[src/rtl/tx_cp_insert.sv]
// Ping-pong symbol buffer that replays each IFFT symbol with its cyclic prefix.
// Define TXCP_INDEX_CHECK_EN to check Data_in_index against wptr (IndexErr).
module tx_cp_insert #(
  parameter int DW      = 8,
  parameter int NFFT    = 64,
  parameter int CP_DATA = 16,
  parameter int CP_LTS  = 32,
  localparam int AW     = $clog2(NFFT),
  localparam int OW     = $clog2(NFFT + CP_LTS)
) (
  input  logic          Clk,
  input  logic          Rst_n,
  input  logic          DataInEnable,
  output logic          DataInReady,
  input  logic [DW-1:0] DataInRe,
  input  logic [DW-1:0] DataInIm,
  input  logic [AW-1:0] Data_in_index,
  input  logic          FrameStart,
  input  logic          FrameLast,
  output logic          DataOutEnable,
  output logic [DW-1:0] DataOutRe,
  output logic [DW-1:0] DataOutIm,
  output logic [OW-1:0] Data_out_index,
  output logic [7:0]    Symbol_cnt,
`ifdef TXCP_INDEX_CHECK_EN
  output logic          IndexErr,
`endif
  output logic          DataOutLast
);

  typedef enum logic [1:0] {
    IDLE,
    CP,
    BODY
  } st_e;

  logic [2*DW-1:0] mem [2*NFFT];

  logic          wbank_q, wbank_d;
  logic [AW-1:0] wptr_q, wptr_d;
  logic [AW-1:0] waddr;
  logic [1:0]    full_q, full_d;
  logic [1:0]    lts_q, lts_d;
  logic [1:0]    last_q, last_d;
  logic          clts_q, clts_d;
  logic          clast_q, clast_d;
  logic          acc, rel;

  st_e           state_q;
  logic          rbank_q;
  logic [AW-1:0] raddr_q;
  logic [OW-1:0] oidx_q;

  function automatic logic [AW-1:0] cp_start(
    input logic lts
  );
    return lts ? AW'(NFFT - CP_LTS)
               : AW'(NFFT - CP_DATA);
  endfunction

  assign acc = DataInEnable && DataInReady;
  assign rel = (state_q == BODY) && (&raddr_q);

`ifdef TXCP_INDEX_CHECK_EN
  logic err_d;

  always_comb begin
    waddr = wptr_q;
    err_d = IndexErr;
    if (acc) begin
      if (FrameStart) begin
        waddr = '0;
        err_d = 1'b0;
      end else if (Data_in_index != wptr_q) begin
        waddr = Data_in_index;
        err_d = 1'b1;
      end
    end
  end

  always_ff @(posedge Clk or negedge Rst_n) begin
    if (!Rst_n) IndexErr <= 1'b0;
    else        IndexErr <= err_d;
  end
`else
  logic idx_unused;
  assign idx_unused = ^Data_in_index;
  assign waddr = FrameStart ? '0 : wptr_q;
`endif

  // Release wins over a refill; the refill sees ready one cycle later.
  always_comb begin
    full_d  = full_q;
    lts_d   = lts_q;
    last_d  = last_q;
    wbank_d = wbank_q;
    wptr_d  = wptr_q;
    clts_d  = clts_q;
    clast_d = clast_q;
    if (rel) full_d[rbank_q] = 1'b0;
    if (acc) begin
      wptr_d  = waddr + 1'b1;
      clts_d  = (waddr == '0) ? FrameStart : clts_q;
      clast_d = (waddr == '0) ? FrameLast
                              : (clast_q | FrameLast);
      if (&waddr) begin
        full_d[wbank_q] = 1'b1;
        lts_d[wbank_q]  = clts_d;
        last_d[wbank_q] = clast_d;
        wbank_d         = ~wbank_q;
      end
    end
  end

  always_ff @(posedge Clk or negedge Rst_n) begin
    if (!Rst_n) begin
      wbank_q     <= 1'b0;
      wptr_q      <= '0;
      full_q      <= '0;
      lts_q       <= '0;
      last_q      <= '0;
      clts_q      <= 1'b0;
      clast_q     <= 1'b0;
      DataInReady <= 1'b0;
    end else begin
      wbank_q     <= wbank_d;
      wptr_q      <= wptr_d;
      full_q      <= full_d;
      lts_q       <= lts_d;
      last_q      <= last_d;
      clts_q      <= clts_d;
      clast_q     <= clast_d;
      DataInReady <= !full_d[wbank_d];
    end
  end

  always_ff @(posedge Clk) begin
    if (acc) mem[{wbank_q, waddr}] <= {DataInRe, DataInIm};
  end

  always_ff @(posedge Clk or negedge Rst_n) begin
    if (!Rst_n) begin
      state_q        <= IDLE;
      rbank_q        <= 1'b0;
      raddr_q        <= '0;
      oidx_q         <= '0;
      DataOutEnable  <= 1'b0;
      DataOutRe      <= '0;
      DataOutIm      <= '0;
      Data_out_index <= '0;
      Symbol_cnt     <= '0;
      DataOutLast    <= 1'b0;
    end else begin
      DataOutEnable  <= (state_q != IDLE);
      DataOutRe      <= '0;
      DataOutIm      <= '0;
      Data_out_index <= '0;
      DataOutLast    <= 1'b0;
      if (state_q != IDLE) begin
        {DataOutRe, DataOutIm} <= mem[{rbank_q, raddr_q}];
        Data_out_index <= oidx_q;
        DataOutLast    <= rel && last_q[rbank_q];
        if (state_q == CP && oidx_q == '0)
          Symbol_cnt <= lts_q[rbank_q] ? '0
                                       : Symbol_cnt + 1'b1;
        raddr_q <= raddr_q + 1'b1;
        oidx_q  <= oidx_q + 1'b1;
      end
      unique case (state_q)
        IDLE: begin
          if (full_d[rbank_q]) begin
            state_q <= CP;
            raddr_q <= cp_start(lts_d[rbank_q]);
            oidx_q  <= '0;
          end
        end
        CP: begin
          if (&raddr_q) state_q <= BODY;
        end
        BODY: begin
          if (&raddr_q) begin
            rbank_q <= ~rbank_q;
            if (full_d[~rbank_q]) begin
              state_q <= CP;
              raddr_q <= cp_start(lts_d[~rbank_q]);
              oidx_q  <= '0;
            end else begin
              state_q <= IDLE;
            end
          end
        end
        default: state_q <= IDLE;
      endcase
    end
  end

endmodule

[config.mk]
export PLATFORM = asap7
export DESIGN_NAME = tx_cp_insert
export DESIGN_NICKNAME = d
export VERILOG_FILES = /design/src/rtl/tx_cp_insert.sv
export SDC_FILE = /design/constraint.sdc
export NUM_CORES = 2
export LEC_CHECK = 0
export BUFFER_PORTS_ARGS = -buffer_cell BUFx2_ASAP7_75t_R
export CAP_MARGIN = 20
export CELL_PAD_IN_SITES_DETAIL_PLACEMENT = 1
export CELL_PAD_IN_SITES_GLOBAL_PLACEMENT = 1
export CORE_MARGIN = 0.75
export CORE_UTILIZATION = 56
export CORNER = TC
export CTS_BUF_LIST = BUFx8_ASAP7_75t_R
export DETAILED_ROUTE_END_ITERATION = 6
export MAX_ROUTING_LAYER = M5
export PLACE_DENSITY_LB_ADDON = 0.1
export SLEW_MARGIN = 20
export SYNTH_ARGS = -nofsm -noshare
export SYNTH_HDL_FRONTEND = slang
export SYNTH_SLANG_ARGS = --single-unit
[constraint.sdc]
# times in ps, capacitances in fF
create_clock -name Clk -period 760 [get_ports Clk]
set_input_delay 38 -clock Clk [delete_from_list [all_inputs] [get_ports Clk]]
set_output_delay 38 -clock Clk [all_outputs]
set_load 0.5 [all_outputs]
==> reports/summary.txt <==
outcome -> completed
Leak -> 1.489 µW
pin count of the biggest net entering global routing -> 173
hold bufs inserted after CTS -> 67
CP arrival -> 773 ps
Initial Util -> 56.25%
total grt overflow -> 0
worst-skew pair later-pin latency -> 136 ps
startpoint types -> flop
actual transition at the worst max-transition pin -> 260.1 ps
chip width -> 51.64 µm
Final Slew Violations -> 0
placed cell areas -> 0.001369 mm²
Die Y -> 51.64 µm
final setup fails -> 0
required time worst endpoint -> 883 ps
final worst-path cycle share -> 85.57%
core area -> 0.002503 mm²
GR Util All Layers -> 20.45%
# clock sinks -> 2113
pwr dens -> 4201 mW/mm²
area grow syn2layout -> 2.304%
asr flop ratio synth -> 3.076%
Post-CTS Setup Bufs -> 0
I/O pin count -> 61
largest area contributor in the netlist -> DFFHQNx1
post-synth top area share -> 42.42%
skew final -> 11.48 ps
Antenna Nets Post-Route -> 0
number of global-route vias before repair -> 89490
yosys warns -> 1
most frequent cells in the layout -> AO21x1 (2354), DFFHQNx1 (2048), NOR2x1 (1660)
RePlAce Congestion -> 0.6360
critical path endpoint category -> flop
clk root buf -> BUFx8
via count -> 97690
final WL -> 35970 µm
post-CTS sizing -> 0
HP Class -> primary input to flop
CTS tree -> done
fraction of layout cells with a size suffix above 1 -> 20.65%
Die ar. -> 0.002667 mm²
Max VDD drop -> 1703 µV
Clk pin slew, worst setup/hold paths -> 15 ps
antenna fix cells -> 0
cells after synthesis -> 11080
Mapped Avg Cell Area -> 0.1271 µm²
post-synthesis sequential area ratio -> 44.17%
top cells by area, synth -> DFFHQNx1 (42%), AO21x1 (15%), NOR2x1 (10%), BUFx2 (5.5%), NAND2x1 (5.1%)
crit-path max FO -> 96
setup_tns -> 0 ps
RSZ-0062 raised after global routing -> false
Max-cap violations -> 0
Residual DRC -> 0
Final Instance Area -> 0.001440 mm²
min Tclk post-route -> 650.3 ps
Main synth FF type -> DFFHQNx1
most common cell after layout, fill and taps aside -> AO21x1
Clock Path Buffers -> 4
Cell variety after synth -> 32
first-pass GRT wire length -> 52320 µm
drt pass-1 iters -> 5
critical path type -> flop to flop
Slew headroom -> 18.72%
Max Clk Rate -> 1538 MHz
FF+latch count, synth -> 2113
hpwl dp -> 20770 µm
Num CTS Buffers -> 277
Port-buffer cells -> 54
Final #Nets -> 10640
H-tree depth -> 5
initial DRC count -> 2315
mean routed wirelength per cell -> 3.173 µm
vias per std cell -> 8.616
final hold violations -> 0
Placement Rows -> 185
Cell Area, Synth -> 0.001408 mm²
-- cells in the mapped netlist, drive strengths merged (65+ instances only) --
| master | number |
|---|---|
| AOI211 | 94 |
| NOR2 | 1660 |
| DFFHQN | 2048 |
| AND2 | 502 |
| DFFASRHQN | 65 |
| OA21 | 309 |
| BUF | 1074 |
| OR2 | 82 |
| INV | 635 |
| OA211 | 603 |
| AO21 | 2354 |
| NAND2 | 814 |
| AO222 | 68 |
| OR3 | 200 |
| AND3 | 326 |
-- kinds of logic after synthesis --
| logic type | count (synthesis) | synth area share, % |
|---|---|---|
| flops | 2113 | 44.17 |
| xor+xnor | 12 | 0.1367 |
| compound gates | 3577 | 25.24 |
| other cells | 1 | 0.003107 |
| buf+inv | 1709 | 7.557 |
| simple gates | 3663 | 22.89 |
-- sequential cells by signal, summed over array words and instances (netlist names), 6 cells and up --
name	cells
mem	2048
DataOutIm	8
DataOutRe	8
Symbol_cnt	8
Data_out_index	7
oidx_q	7
raddr_q	6
wptr_q	6
-- worst max-delay path, cell delays in order, from the launching register on --
cell,delay (ps)
DFFASRHQNx1,94
BUFx10,50
BUFx24,71
BUFx3,77
OA211x2,75
OR3x1,30
AND3x1,21
OA33x2,44
OR5x1,56
OA211x2,40
-- power by group --
part | leakage, µW | internal [µW] | total, µW | switching (µW)
Clock | 0.0826 | 1490 | 2690 | 1200
Combinational | 0.960 | 14.7 | 91.8 | 76.2
Sequential | 0.446 | 3270 | 3270 | 1.06
-- final timing paths --
kind	start	slack [ps]	depth (start not counted)	to
max in group asynchronous	Rst_n	677	7	DataOutIm[0]
min in group asynchronous	Rst_n	30	8	Symbol_cnt[5]
worst max register to register	raddr_q[1]	110	9	DataOutRe[7]
worst min-delay path	DataInIm[0]	14	4	mem[92][0]
worst max-delay path	raddr_q[1]	110	9	DataOutRe[7]
worst min register to register	mem[102][10]	65	2	mem[102][10]
-- routing by layer --
layer | global-route usage (%) | vias up | wire length, µm
M6 | - | 0 | 0
M2 | 36.71 | 55660 | 13390
M5 | 2.296 | 0 | 682
M7 | - | - | 0
M1 | - | 36050 | -
M4 | 3.998 | 586 | 4045
M3 | 33.33 | 5394 | 17850
-- layout make-up --
| class | count | area, µm² |
|---|---|---|
| flip-flops and latches | 2113 | 621.8 |
| repair buffers | 266 | 28.39 |
| tie cells | 65 | 2.843 |
| inverters | 635 | 27.96 |
| fillers | 17100 | 1063 |
| multi-input cells | 7252 | 679.6 |
| clock buffers | 329 | 57.56 |
| well taps | 557 | 16.24 |
| clock inverters | 122 | 5.876 |
-- stage by stage --
step / hold WS (ps) / std cells / total power (µW) / utilization (%) / setup WS (ps)
final: 14.06 / 11340 / 6050 / 57.54 / 109.7
after global routing: 0.3862 / 11340 / 6172 / 57.54 / 109.2
after CTS: 0.06205 / 11330 / 6051 / 57.41 / 184.3
after detailed placement: 57.65 / 10810 / 3450 / 54.68 / 181.9
after global placement: 55.65 / 10810 / 3449 / 54.66 / 189.8
after floorplan: 16.84 / 11140 / 3432 / - / 406.4
No activity file was read; power rests on OpenSTA's default activity.
